[config.mk]
export PLATFORM = ihp-sg13g2
export DESIGN_NAME = add8_share_ctrl
export DESIGN_NICKNAME = d
export VERILOG_FILES = /design/src/rtl/add8_share_ctrl.sv
export SDC_FILE = /design/constraint.sdc
export NUM_CORES = 1
export LEC_CHECK = 0
export ABC_AREA = 1
export BUFFER_PORTS_ARGS = -buffer_cell sg13g2_buf_2
export CAP_MARGIN = 20
export CORE_MARGIN = 20
export CORE_UTILIZATION = 49
export DETAILED_ROUTE_END_ITERATION = 8
export PLACE_DENSITY = 0.89
export SLEW_MARGIN = 20
export SYNTH_ARGS = -nofsm -noshare
export SYNTH_HDL_FRONTEND = slang
export SYNTH_SLANG_ARGS = --single-unit
export TNS_END_PERCENT = 20
[constraint.sdc]
create_clock -name clk -period 2.2 [get_ports clk]
set_clock_uncertainty 0.1 [all_clocks]
set_input_delay 0.22 -clock clk [delete_from_list [all_inputs] [get_ports clk]]
set_output_delay 0.22 -clock clk [all_outputs]
set_load 0.05 [all_outputs]
[src/rtl/add8_share_ctrl.sv]
// Byte-serial adder shared by NREQ requesters: round-robin grant, one 8-bit add slice
// reused for NBYTES cycles, then a held response. Optional subtract mode: ADD8_SHARE_CTRL_SUB_EN.
`timescale 1ns/1ps
module add8_share_ctrl #(
  parameter int NREQ   = 4,
  parameter int NBYTES = 4,
  localparam int W     = 8 * NBYTES,
  localparam int IDW   = $clog2(NREQ)
) (
  input  logic                clk,
  input  logic                rst_n,
  input  logic [NREQ-1:0]     req_valid,
`ifdef ADD8_SHARE_CTRL_SUB_EN
  input  logic [NREQ-1:0]     req_sub,
`endif
  output logic [NREQ-1:0]     req_ready,
  input  logic [NREQ*W-1:0]   req_a,
  input  logic [NREQ*W-1:0]   req_b,
  output logic                rsp_valid,
  input  logic                rsp_ready,
  output logic [IDW-1:0]      rsp_id,
  output logic [W-1:0]        rsp_sum,
  output logic                rsp_co
);

  localparam int IW = (NBYTES > 1) ? $clog2(NBYTES) : 1;
  localparam logic [IW-1:0]  LAST_BYTE = IW'(NBYTES - 1);
  localparam logic [IDW-1:0] LAST_ID   = IDW'(NREQ - 1);
  localparam logic [IDW:0]   NREQ_W    = (IDW+1)'(NREQ);

  localparam logic [1:0] ST_IDLE = 2'd0;
  localparam logic [1:0] ST_ADD  = 2'd1;
  localparam logic [1:0] ST_RESP = 2'd2;

  logic [1:0]     state_reg;
  logic [IDW-1:0] ptr_reg;
  logic [IDW-1:0] id_reg;
  logic [W-1:0]   a_reg;
  logic [W-1:0]   b_reg;
  logic [W-1:0]   sum_reg;
  logic [IW-1:0]  byte_idx_reg;
  logic           carry_reg;
  logic           co_reg;
  logic           sub_reg;

  logic [IDW-1:0] cand_idx [NREQ];
  logic [W-1:0]   a_slice  [NREQ];
  logic [W-1:0]   b_slice  [NREQ];
  logic [7:0]     a_byte   [NBYTES];
  logic [7:0]     b_byte   [NBYTES];

  logic [IDW-1:0] grant_idx;
  logic           grant_any;
  logic           grant_fire;
  logic           sub_sel;
  logic [7:0]     b_eff;
  logic [8:0]     slice_sum;

`ifdef ADD8_SHARE_CTRL_SUB_EN
  assign sub_sel = req_sub[grant_idx];
`else
  assign sub_sel = 1'b0;
`endif

  // Candidate i is the requester i places above ptr, wrapping modulo NREQ.
  genvar gi;
  generate
    for (gi = 0; gi < NREQ; gi++) begin : g_req
      logic [IDW:0] wrap_sum;
      assign wrap_sum      = {1'b0, ptr_reg} + (IDW+1)'(gi);
      assign cand_idx[gi]  = (wrap_sum >= NREQ_W) ? IDW'(wrap_sum - NREQ_W) : wrap_sum[IDW-1:0];
      assign a_slice[gi]   = req_a[gi*W +: W];
      assign b_slice[gi]   = req_b[gi*W +: W];
      assign req_ready[gi] = grant_fire && (grant_idx == IDW'(gi));
    end
    for (gi = 0; gi < NBYTES; gi++) begin : g_byte
      assign a_byte[gi] = a_reg[gi*8 +: 8];
      assign b_byte[gi] = b_reg[gi*8 +: 8];
    end
  endgenerate

  // Walk candidates from farthest to nearest so the nearest valid one wins.
  always_comb begin
    grant_any = 1'b0;
    grant_idx = '0;
    for (int i = NREQ - 1; i >= 0; i--) begin
      if (req_valid[cand_idx[i]]) begin
        grant_any = 1'b1;
        grant_idx = cand_idx[i];
      end
    end
  end

  // Gated by rst_n so no accept strobe escapes while reset is held.
  assign grant_fire = rst_n && (state_reg == ST_IDLE) && grant_any;

  // The single shared add slice; subtract inverts B and seeds carry with 1.
  assign b_eff     = b_byte[byte_idx_reg] ^ {8{sub_reg}};
  assign slice_sum = {1'b0, a_byte[byte_idx_reg]} + {1'b0, b_eff} + {8'd0, carry_reg};

  always_ff @(posedge clk or negedge rst_n) begin
    if (!rst_n) begin
      state_reg    <= ST_IDLE;
      ptr_reg      <= '0;
      id_reg       <= '0;
      a_reg        <= '0;
      b_reg        <= '0;
      sum_reg      <= '0;
      byte_idx_reg <= '0;
      carry_reg    <= 1'b0;
      co_reg       <= 1'b0;
      sub_reg      <= 1'b0;
    end else begin
      case (state_reg)
        ST_IDLE: begin
          if (grant_any) begin
            a_reg        <= a_slice[grant_idx];
            b_reg        <= b_slice[grant_idx];
            id_reg       <= grant_idx;
            sub_reg      <= sub_sel;
            carry_reg    <= sub_sel;
            byte_idx_reg <= '0;
            state_reg    <= ST_ADD;
          end
        end
        ST_ADD: begin
          for (int k = 0; k < NBYTES; k++) begin
            if (byte_idx_reg == IW'(k)) sum_reg[k*8 +: 8] <= slice_sum[7:0];
          end
          carry_reg <= slice_sum[8];
          if (byte_idx_reg == LAST_BYTE) begin
            co_reg       <= slice_sum[8];
            byte_idx_reg <= '0;
            state_reg    <= ST_RESP;
          end else begin
            byte_idx_reg <= byte_idx_reg + 1'b1;
          end
        end
        ST_RESP: begin
          if (rsp_ready) begin
            ptr_reg   <= (id_reg == LAST_ID) ? '0 : id_reg + 1'b1;
            state_reg <= ST_IDLE;
          end
        end
        default: state_reg <= ST_IDLE;
      endcase
    end
  end

  assign rsp_valid = (state_reg == ST_RESP);
  assign rsp_id    = id_reg;
  assign rsp_sum   = sum_reg;
  assign rsp_co    = co_reg;

endmodule

==> results of run 1 <==
metal layers:
| metal | GRT usage [%] | vias up | share of wire, % |
|---|---|---|---|
| Metal2 | 30.76 | 3137 | 51 |
| Metal3 | 18.60 | 277 | 43 |
| Metal1 | - | 3387 | - |
| Metal4 | 0.4822 | 4 | 5.6 |
| Metal5 | 0 | - | 0.12 |
metrics by stage:
stage / cells / hold WS (ps) / setup WS (ps) / TNS [ps] / cell area, µm²
floorplan: 710 / 174.9 / 193.1 / 0 / 10980
global placement: 1056 / 186.7 / 164.8 / 0 / 14000
detailed placement: 1057 / 188.8 / 29.89 / 0 / 14010
CTS: 1081 / 28.66 / 30.62 / 0 / 14820
global route: 1081 / 29.36 / -30.88 / -30.88 / 14840
finish: 1081 / 49.77 / 136.6 / 0 / 14840
critical path, cell delays in order, from the launching register on:
cell	delay, ps
dfrbpq_2	230
inv_1	60
a21oi_1	120
nand2b_1	110
nand3_1	80
nand3_1	50
nand2_1	140
inv_1	140
nand2_2	110
buf_2	140
nor3_1	110
buf_4	160
final cells by class:
| class | count | share of cell area, % |
|---|---|---|
| Sequential cell | 106 | 35.00 |
| Timing Repair Buffer | 402 | 24.09 |
| Clock buffer | 17 | 5.048 |
| Inverter | 50 | 1.895 |
| Clock inverter | 6 | 0.2200 |
| Multi-Input combinational cell | 500 | 33.75 |
layout by cell type (no fill, tap or decap), drive strengths merged:
cell and instances:
nor4 2, o21ai 16, nor2b 25, a22oi 122, a221oi 24, nor3 3, a21oi 95, nor2 49
xor2 6, nand2 80, mux2 3, dlygate4sd3 1, dfrbpq 106, inv 56, xnor2 9, buf 418
nand3 22, a21o 41, nand2b 3
cells by family (layout without fill, tap and decap cells):
family | Yosys count | count (layout) | share of synthesized area [%]
AO/OA/AOI/OAI | 298 | 298 | 29.20
AND/OR/NAND/NOR | 184 | 184 | 13.77
flip-flops | 106 | 106 | 47.30
buffers and inverters | 104 | 475 | 7.256
XOR/XNOR | 15 | 15 | 1.983
multiplexers | 3 | 3 | 0.4958
what timing repair did:
| item | CTS | global route |
|---|---|---|
| gates resized for setup | 3 | 11 |
| setup endpoints to repair | 2 | 59 |
| hold buffers | 1 | 0 |
| hold endpoints to repair | 1 | 0 |
final timing paths:
| kind | start | to | slack [ps] | cells after the start |
|---|---|---|---|---|
| max | ptr_reg[0] | req_ready[1] | 140 | 11 |
| min | req_a[12] | a_reg[12] | 50 | 3 |
| max reg2reg | ptr_reg[0] | a_reg[25] | 200 | 15 |
| max in group asynchronous | rst_n | b_reg[6] | 1150 | 4 |
| min in group asynchronous | rst_n | ptr_reg[0] | 70 | 1 |
| min reg2reg | rsp_sum[23] | rsp_sum[23] | 200 | 2 |
==> metrics.md, run 1 <==
| Metric | Value |
|---|---|
| Status | `finished, violations left` |
| Failing checks | `fanout limit` |
| Grt ovf | `0` |
| Metal3 routed WL | `14.37 mm` |
| Routed Metal4 length | `1.863 mm` |
| Final Util | `69.22%` |
| Worst setup EP type | `primary output` |
| Yosys top cell area share | `47.30%` |
| Endpoints failing setup | `0` |
| H-tree depth | `4` |
| Required time of the worst setup path | `1880 ps` |
| Final hold violation count | `0` |
| Layout area overhead | `35.16%` |
| CP Class | `register to primary output` |
| Area of the die | `0.03599 mm²` |
| Clock transition at path regs | `30 ps` |
| Max Transition Viols Final | `0` |
| Most frequent cell after synthesis | `a22oi_1` |
| Clk buf depth | `2` |
| Drt initial violations | `466` |
| Metal2 Routed Length | `16.95 mm` |
| Sequential share of the synthesized area | `47.30%` |
| Die width | `189.7 µm` |
| Synth Warn # | `1` |
| Actual slew at the worst max-slew pin | `369.4 ps` |
| Number of top-level pins | `303` |
| # nets final | `1,340` |
| HP Class | `primary input to register` |
| Worst slew margin | `85.27%` |
| First-pass GRT wire length | `48.90 mm` |
| Routed Antenna Nets | `0` |
| Post-DP HPWL | `27.79 mm` |
| Die Ht | `189.7 µm` |
| CP max FO | `7` |
| Num CTS Buffers | `17` |
| Starting Density | `51.22%` |
| Register area | `0.005195 mm²` |
| Largest net degree at the start of global routing | `17` |
| Flops & latches, synth | `106` |
| Share of layout cells above drive strength 1 | `34.14%` |
| Netlist cell types | `25` |
| Total number of vias | `6,805` |
| Critical Path Source Type | `register` |
| Post-route DRC | `0` |
| TritonCTS clock tree | `built` |
| RSZ-0062 raised after global routing | `true` |
| Mapped Cells | `710` |
| Initial antenna violation count | `0` |
| Post-Route WL | `33.23 mm` |
| Multi-input gate area | `0.005010 mm²` |
| Syn avg cell area | `15.47 µm²` |
| Yosys top cell by area | `dfrbpq_1` |
| Top_reg_cell synth | `dfrbpq_1` |
| Total Routing Usage GR | `12.10%` |
| IO buf count | `302` |
| Final critical-path share of the clock period | `93.79%` |
| Fmax | `484.6 MHz` |
| Max-cap check violation count | `0` |
| Minimum clock period | `2063 ps` |
| Final GP Congestion | `0.6354` |
| Cell Area, Synth | `0.01098 mm²` |
| Latest clock arrival within the worst-skew pair | `290 ps` |
| Worst EP arrival | `1740 ps` |
| DRT Pass-1 Iters | `4` |
| Vias in the first global route | `6,720` |
| Number of vias per cell | `6.295` |
| Top cells by count, synth | `a22oi_1 (122), dfrbpq_1 (106), a21oi_1 (94), nand2_1 (65), inv_1 (47)` |
| Root Driver | `buf_8` |
| Syn_nets | `973` |
| Antenna Cells | `0` |
| Post-CTS Repair Setup Buffers | `0` |
| WL per Instance | `30.74 µm` |
| Pins over their fanout limit | `1` |
| Clock sinks | `106` |
| Fillers | `987` |
| Num tapcells | `0` |
| Top cells by area, synth | `dfrbpq_1 (47%), a22oi_1 (12%), a21oi_1 (7.8%)` |
| Row cnt | `38` |
| Core area | `0.02144 mm²` |
Power of run 1 is not shown: default switching activity piles up to over one toggle a cycle in this logic, so the estimate is an artifact.
==> run 2, diff against run 1 <==
--- a/config.mk
+++ b/config.mk
@@ -9,9 +9,9 @@
 export BUFFER_PORTS_ARGS = -buffer_cell sg13g2_buf_2
 export CAP_MARGIN = 20
 export CORE_MARGIN = 20
-export CORE_UTILIZATION = 49
+export CORE_UTILIZATION = 45
 export DETAILED_ROUTE_END_ITERATION = 8
-export PLACE_DENSITY = 0.89
+export PLACE_DENSITY = 0.86
 export SLEW_MARGIN = 20
 export SYNTH_ARGS = -nofsm -noshare
 export SYNTH_HDL_FRONTEND = slang
==> constraint.sdc (replaced) <==
create_clock -name clk -period 1.7 [get_ports clk]
set_clock_uncertainty 0.1 [all_clocks]
set_input_delay 0.17 -clock clk [delete_from_list [all_inputs] [get_ports clk]]
set_output_delay 0.17 -clock clk [all_outputs]
set_load 0.05 [all_outputs]
==> run 2 against run 1 <==
Against the previous run:
- the flow finishes with violations (fanout limit, setup timing)
- routed wire length increased by 22%
- register-to-register slack got worse by 440 ps
- setup slack got worse by 370 ps
- non-clock buffer count increased by 122
- design area increased by 16%
- critical path depth increased by 10
- global-route usage increased by 0.63 points
==> metrics.md, run 2 (synthesis results as in run 1) <==
| Metric | Value |
|---|---|
| Status | `finished, violations left (unchanged)` |
| Failing checks | `fanout limit, setup timing (was fanout limit)` |
| Actual slew at the worst max-slew pin | `366.1 ps (was 369.4 ps)` |
| Clock transition at path regs | `30 ps (about the same)` |
| Antenna Cells | `0 (unchanged)` |
| Register area | `0.005198 mm² (was 0.005195 mm²)` |
| Worst slew margin | `85.40% (was 85.27%)` |
| Number of top-level pins | `303 (unchanged)` |
| Core area | `0.02359 mm² (was 0.02144 mm²)` |
| Starting Density | `46.56% (was 51.22%)` |
| Routed Metal4 length | `4.312 mm (was 1.863 mm)` |
| Num tapcells | `0 (unchanged)` |
| Post-Route WL | `40.38 mm (was 33.23 mm)` |
| IO buf count | `302 (unchanged)` |
| Worst Setup Slack, final | `-237.0 ps (was 136.6 ps)` |
| RSZ-0062 raised after global routing | `true (unchanged)` |
| Metal3 routed WL | `16.18 mm (was 14.37 mm)` |
| Total Routing Usage GR | `12.73% (was 12.10%)` |
| Row cnt | `40 (was 38)` |
| Max-cap check violation count | `0 (unchanged)` |
| Layout area overhead | `56.55% (was 35.16%)` |
| Area of the die | `0.03850 mm² (was 0.03599 mm²)` |
| Share of layout cells above drive strength 1 | `39.73% (was 34.14%)` |
| Drt initial violations | `685 (was 466)` |
| Metal2 Routed Length | `19.85 mm (was 16.95 mm)` |
| Post-DP Area | `0.01484 mm² (was 0.01401 mm²)` |
| WL per Instance | `33.57 µm (was 30.74 µm)` |
| Leading cell type in the layout, fill and taps excluded | `buf_2 (unchanged)` |
| Num CTS Buffers | `17 (unchanged)` |
| R2R Setup Slk | `-240 ps (was 200 ps)` |
| # nets final | `1,462 (was 1,340)` |
| Multi-input gate area | `0.005209 mm² (was 0.005010 mm²)` |
| Critical Path Source Type | `register (unchanged)` |
| Clk buf depth | `2 (unchanged)` |
| Number of vias per cell | `6.583 (was 6.295)` |
| Required time of the worst setup path | `1780 ps (was 1880 ps)` |
| Total number of vias | `7,919 (was 6,805)` |
| Grt ovf | `0 (unchanged)` |
| Vias in the first global route | `7,441 (was 6,720)` |
| Die Ht | `196.2 µm (was 189.7 µm)` |
| Most frequent cells in the layout | `buf_2 (334), a22oi_1 (122), buf_1 (105), dfrbpq_1 (103), a21oi_1 (70) (was buf_2 (315), a22oi_1 (122), dfrbpq_1 (105), a21oi_1 (94), buf_1 (79))` |
| DRT Pass-1 Iters | `5 (was 4)` |
| CP max FO | `6 (was 7)` |
| Clock sinks | `106 (unchanged)` |
| Die width | `196.2 µm (was 189.7 µm)` |
| Final critical-path share of the clock period | `113.9%` |
| HP Class | `primary input to register (unchanged)` |
| Worst setup EP type | `register (was primary output)` |
| Design area | `0.01719 mm² (was 0.01484 mm²)` |
| Final hold violation count | `0 (unchanged)` |
| Post-DP HPWL | `29.12 mm (was 27.79 mm)` |
| Post-route DRC | `0 (unchanged)` |
| Minimum clock period | `1937 ps` |
| Final GP Congestion | `0.6481 (was 0.6354)` |
| Max Transition Viols Final | `0 (unchanged)` |
| Fillers | `945 (was 987)` |
| Worst EP arrival | `2010 ps (was 1740 ps)` |
| CP Class | `register to register (was register to primary output)` |
| TritonCTS clock tree | `built (unchanged)` |
| Final hold slack | `20.24 ps (was 49.77 ps)` |
| Latest clock arrival within the worst-skew pair | `300 ps (was 290 ps)` |
| Pins over their fanout limit | `1 (unchanged)` |
| Fmax | `516.3 MHz` |
| Largest net degree at the start of global routing | `17 (unchanged)` |
| First-pass GRT wire length | `55.31 mm (was 48.90 mm)` |
| Initial antenna violation count | `0 (unchanged)` |
| Routed Antenna Nets | `0 (unchanged)` |
| Endpoints failing setup | `92 (was 0)` |
| Root Driver | `buf_8 (unchanged)` |
| H-tree depth | `4 (unchanged)` |
## run 2: final timing paths
check                                     start     endpoint  depth (start not counted)
worst max-delay path            byte_idx_reg[0]    carry_reg                         21
worst min-delay path                 req_a[125]    a_reg[29]                          3
worst max register to register  byte_idx_reg[0]    carry_reg                         21
worst min register to register      rsp_sum[31]  rsp_sum[31]                          2
max in group asynchronous                 rst_n    a_reg[10]                          4
min in group asynchronous                 rst_n  rsp_sum[13]                          2
## run 2: stage by stage
stage | std cells | util (%) | setup WS [ps] | TNS, ps
2_1_floorplan | 710 | - | -156.7 | -409.2
3_3_place_gp | 1117 | 62.91 | -118.8 | -5313
3_5_place_dp | 1117 | 62.91 | -211.4 | -11000
4_1_cts | 1188 | 70.44 | -178.5 | -6130
5_1_grt | 1203 | 72.89 | -371.2 | -23590
6_report | 1203 | 72.89 | -237.0 | -12920
## run 2: metal layers
| layer | GRT usage [%] | share of wire (%) | vias up |
|---|---|---|---|
| Metal1 | - | - | 3649 |
| Metal4 | 0.8604 | 11 | 7 |
| Metal3 | 18.43 | 40 | 548 |
| Metal2 | 33.43 | 49 | 3715 |
| Metal5 | 0 | 0.11 | - |
## run 2: cell type report
cell class	count	area share (%)
clock inverters	6	0.1900
multi-input cells	500	30.30
clock buffers	17	4.358
inverters	50	1.741
flip-flops and latches	106	30.23
repair buffers	524	33.18
## run 2: what timing repair did
| item | in CTS | in global routing |
|---|---|---|
| pin swaps | 19 | 58 |
| gates resized for setup | 62 | 68 |
| hold endpoints to repair | 24 | 0 |
| setup buffers | 20 | 22 |
| hold buffers | 28 | 0 |
| setup endpoints to repair | 90 | 92 |
## run 2: worst max-delay path, cell delays in order (launching register included)
cell,delay [ps]
dfrbpq_2,220
nor2_2,180
nand2_1,120
nand2_1,70
nor2_1,70
nor2_2,80
a21oi_2,50
o21ai_1,120
nand2_1,80
nand2_2,50
nand2_2,50
nand2_2,40
nand2_2,50
nand2_2,50
nand2_2,50
nand2_2,50
nand2_2,60
nand2_2,50
nand2_2,110
nand2_2,90
nand2_1,60
nand2_1,40
Power of run 2 is left out for the same reason.
==> run 3, diff against run 2 <==
--- a/config.mk
+++ b/config.mk
@@ -5,11 +5,11 @@
 export SDC_FILE = /design/constraint.sdc
 export NUM_CORES = 1
 export LEC_CHECK = 0
-export ABC_AREA = 1
 export BUFFER_PORTS_ARGS = -buffer_cell sg13g2_buf_2
 export CAP_MARGIN = 20
 export CORE_MARGIN = 20
 export CORE_UTILIZATION = 45
+export CTS_CLUSTER_SIZE = 5
 export DETAILED_ROUTE_END_ITERATION = 8
 export PLACE_DENSITY = 0.86
 export SLEW_MARGIN = 20
==> run 3 against run 2 <==
Against the previous run:
- the flow still finishes with violations (fanout limit, setup timing)
- non-clock buffer count decreased by 124
- sequential share of layout area increased by 3.1 points
- die area increased by 3.1%
- area after synthesis increased by 3.9%
- synthesized cell count decreased by 36%
- design area decreased by 9.1%
- clock-buffer cell count unchanged
- critical path depth decreased by 12
- routed wire length decreased by 22%
- cell count decreased by 31%
- via count decreased by 36%
- first-iteration DRC count decreased by 65%
- critical path type unchanged
- critical endpoint is now rsp_sum[7]
==> metrics.md, run 3 <==
| Metric | Value |
|---|---|
| Yosys top cell by area | `dfrbpq_1 (unchanged)` |
| Final critical-path share of the clock period | `102.8% (was 113.9%)` |
| Layout area overhead | `36.84% (was 56.55%)` |
| Non-Filler Instances | `835 (was 1,203)` |
| Number of top-level pins | `303 (unchanged)` |
| Row cnt | `41 (was 40)` |
| Gr busiest metal | `Metal2 (unchanged)` |
| Max Transition Viols Final | `0 (unchanged)` |
| Pins over their fanout limit | `1 (unchanged)` |
| Mapped Cells | `453 (was 710)` |
| Flops & latches, synth | `106 (unchanged)` |
| Clock Power Share | `13.6%` |
| Drt initial violations | `243 (was 685)` |
| Sequential share of the synthesized area | `45.49% (was 47.30%)` |
| Clk buf depth | `2 (unchanged)` |
| Latest clock arrival within the worst-skew pair | `300 ps (about the same)` |
| Endpoints failing setup | `11 (was 92)` |
| Cell Area, Synth | `0.01142 mm² (was 0.01098 mm²)` |
| H-tree depth | `4 (unchanged)` |
| Worst r2r path cells | `9 (was 21)` |
| DRT Pass-1 Iters | `4 (was 5)` |
| Num tapcells | `0 (unchanged)` |
| Fillers | `1,116 (was 945)` |
| RSZ-0062 raised after global routing | `true (unchanged)` |
| Routed Antenna Nets | `0 (unchanged)` |
| Num CTS Buffers | `17 (unchanged)` |
| Status | `finished, violations left (unchanged)` |
| Setup_tns | `-317.7 ps (was -12,920 ps)` |
| LEAKAGE | `709.3 nW` |
| Syn avg cell area | `25.20 µm² (was 15.47 µm²)` |
| Worst slew margin | `85.47% (was 85.40%)` |
| Largest net degree at the start of global routing | `17 (unchanged)` |
| Final hold violation count | `0 (unchanged)` |
| Starting Density | `46.36% (was 46.56%)` |
| # nets final | `1,094 (was 1,462)` |
| Total number of vias | `5,090 (was 7,919)` |
| Top cells by area, synth | `dfrbpq_1 (45%), mux4_1 (27%), mux2_1 (12%) (was dfrbpq_1 (47%), a22oi_1 (12%), a21oi_1 (7.8%))` |
| Worst setup EP type | `register (unchanged)` |
| Total Routing Usage GR | `10.45% (was 12.73%)` |
| Worst EP arrival | `1810 ps (was 2010 ps)` |
| Required time of the worst setup path | `1760 ps (was 1780 ps)` |
| Die Ht | `199.3 µm (was 196.2 µm)` |
| IO buf count | `302 (unchanged)` |
| Most frequent cells in the layout | `buf_2 (312), dfrbpq_1 (102), mux4_1 (80), mux2_1 (75), buf_1 (63) (was buf_2 (334), a22oi_1 (122), buf_1 (105), dfrbpq_1 (103), a21oi_1 (70))` |
| Metal3 Use GR | `16.24% (was 18.43%)` |
| Antenna Cells | `0 (unchanged)` |
| Grt Metal2 use | `26.56% (was 33.43%)` |
| Minimum clock period | `1748 ps (was 1937 ps)` |
| Pint | `10.58 mW` |
| Combinational power share | `49.1%` |
| Area of the die | `0.03971 mm² (was 0.03850 mm²)` |
| Total power | `15.52 mW` |
| Die width | `199.3 µm (was 196.2 µm)` |
| Design area | `0.01562 mm² (was 0.01719 mm²)` |
| Max-cap check violation count | `0 (unchanged)` |
| Yosys top cell area share | `45.49% (was 47.30%)` |
| Power density over cell area | `993.6 mW/mm²` |
| Final GP Congestion | `0.6419 (was 0.6481)` |
| Syn_nets | `716 (was 973)` |
| Number of vias per cell | `6.096 (was 6.583)` |
| Fmax | `572.1 MHz (was 516.3 MHz)` |
| Core area | `0.02462 mm² (was 0.02359 mm²)` |
| Worst VDD drop | `25.64 mV` |
| Clock transition at path regs | `30 ps (about the same)` |
| Worst Setup Slack, final | `-47.90 ps (was -237.0 ps)` |
| Share of layout cells above drive strength 1 | `43.59% (was 39.73%)` |
| Actual slew at the worst max-slew pin | `364.4 ps (was 366.1 ps)` |
| Grt ovf | `0 (unchanged)` |
| Switch share | `31.84%` |
| Top cells by count, synth | `dfrbpq_1 (106), mux4_1 (80), mux2_1 (75), nand2_1 (39), o21ai_1 (37) (was a22oi_1 (122), dfrbpq_1 (106), a21oi_1 (94), nand2_1 (65), inv_1 (47))` |
| Vias in the first global route | `5,454 (was 7,441)` |
| Synth Warn # | `1 (unchanged)` |
| Most frequent cell after synthesis | `dfrbpq_1 (was a22oi_1)` |
| Top_reg_cell synth | `dfrbpq_1 (unchanged)` |
| CP max FO | `5 (was 6)` |
| Post-Route WL | `31.43 mm (was 40.38 mm)` |
| Critical Path Source Type | `register (unchanged)` |
| Leading cell type in the layout, fill and taps excluded | `buf_2 (unchanged)` |
| HP Class | `primary input to asynchronous set/reset pin (was primary input to register)` |
| Post-DP Area | `0.01455 mm² (was 0.01484 mm²)` |
| Post-Place Cells | `797 (was 1,117)` |
| Initial antenna violation count | `0 (unchanged)` |
| Sw Pwr | `4.943 mW` |
| First-pass GRT wire length | `44.64 mm (was 55.31 mm)` |
| Post-route DRC | `0 (unchanged)` |
| Failing checks | `fanout limit, setup timing (unchanged)` |
| Root Driver | `buf_8 (unchanged)` |
| Grt Metal4 use | `0.1693% (was 0.8604%)` |
| CP Class | `register to register (unchanged)` |
| Clock sinks | `106 (unchanged)` |
| Post-DP HPWL | `26.39 mm (was 29.12 mm)` |
| WL per Instance | `37.64 µm (was 33.57 µm)` |
| Netlist cell types | `31 (was 25)` |
| Sequential power share | `37.3%` |
| TritonCTS clock tree | `built (unchanged)` |
==> run 3: cell types whose count changed after synthesis, moves of 29 or more <==
cell,before,now
a21o_1,41,4
a21oi_1,94,8
a22oi_1,122,1
inv_1,47,3
mux2_1,3,75
mux4_1,0,80
nor2_1,44,15
==> run 3: final timing paths <==
kind | to | from | slack (ps)
max | rsp_sum[7] | byte_idx_reg[0] | -50
min | b_reg[15] | rst_n | 40
max reg2reg | rsp_sum[7] | byte_idx_reg[0] | -50
min reg2reg | rsp_sum[12] | rsp_sum[12] | 180
max in group asynchronous | b_reg[4] | rst_n | 890
min in group clk | b_reg[27] | req_b[123] | 110
==> run 3: timing repair <==
action                                  CTS  global route
gates cloned                              0             0
resized for setup                        18            10
endpoints found under the setup margin   20            40
hold buffers                              1             0
setup buffers                            11             3
pin swaps                                 4             8
hold endpoints to repair                  3             0
==> run 3: cell type report <==
class / instances / area [µm²] / share of cell area [%]
Inverter: 3 / 16.33 / 0.1045
Multi-Input combinational cell: 303 / 5813 / 37.21
Clock inverter: 6 / 32.66 / 0.2091
Sequential cell: 106 / 5200 / 33.29
Clock buffer: 17 / 749.3 / 4.797
Timing Repair Buffer: 400 / 3810 / 24.39
==> run 3: per-stage QoR <==
| step | hold slack, ps | setup slack (ps) | util (%) |
|---|---|---|---|
| 2_1_floorplan | 167.0 | 13.15 | - |
| 3_3_place_gp | 170.7 | -6.707 | 59.09 |
| 3_5_place_dp | 175.0 | -71.75 | 59.09 |
| 4_1_cts | 20.57 | 8.051 | 63.08 |
| 5_1_grt | 15.39 | -102.6 | 63.44 |
| 6_report | 41.25 | -47.90 | 63.44 |
==> run 3: worst max-delay path, cell delays in order (launching register included) <==
cell and delay [ps]:
dfrbpq_2 250, mux4_1 290, o21ai_1 180, a21oi_2 100
a221oi_1 150, buf_2 140, a21o_2 130, xnor2_1 90
buf_1 80, o21ai_1 100
==> run 3: cell families (layout without fill, tap and decap cells) <==
group | after synthesis | after routing | share of synthesized area, %
AO/OA/AOI/OAI | 53 | 53 | 4.497
XOR/XNOR | 16 | 16 | 2.034
buffers and inverters | 44 | 426 | 3.783
flip-flops | 106 | 106 | 45.49
multiplexers | 155 | 155 | 38.62
AND/OR/NAND/NOR | 79 | 79 | 5.579
==> run 3: power groups by stage <==
stage / combinational, mW / clock (mW) / sequential, mW
global route: 8.13 / 2.21 / 5.87
CTS: 7.52 / 2.13 / 5.78
floorplan: 5.01 / 0 / 6.13
global placement: 7.11 / 0 / 5.77
detailed placement: 7.28 / 0 / 5.78
finish: 7.62 / 2.12 / 5.79
==> run 3: layer usage <==
| layer | wire length (µm) | up-vias |
|---|---|---|
| Metal1 | - | 2669 |
| Metal3 | 13750 | 109 |
| Metal4 | 664 | 4 |
| Metal2 | 16980 | 2308 |
| Metal5 | 34 | - |
Note: power is estimated with default switching activity, not from simulation.
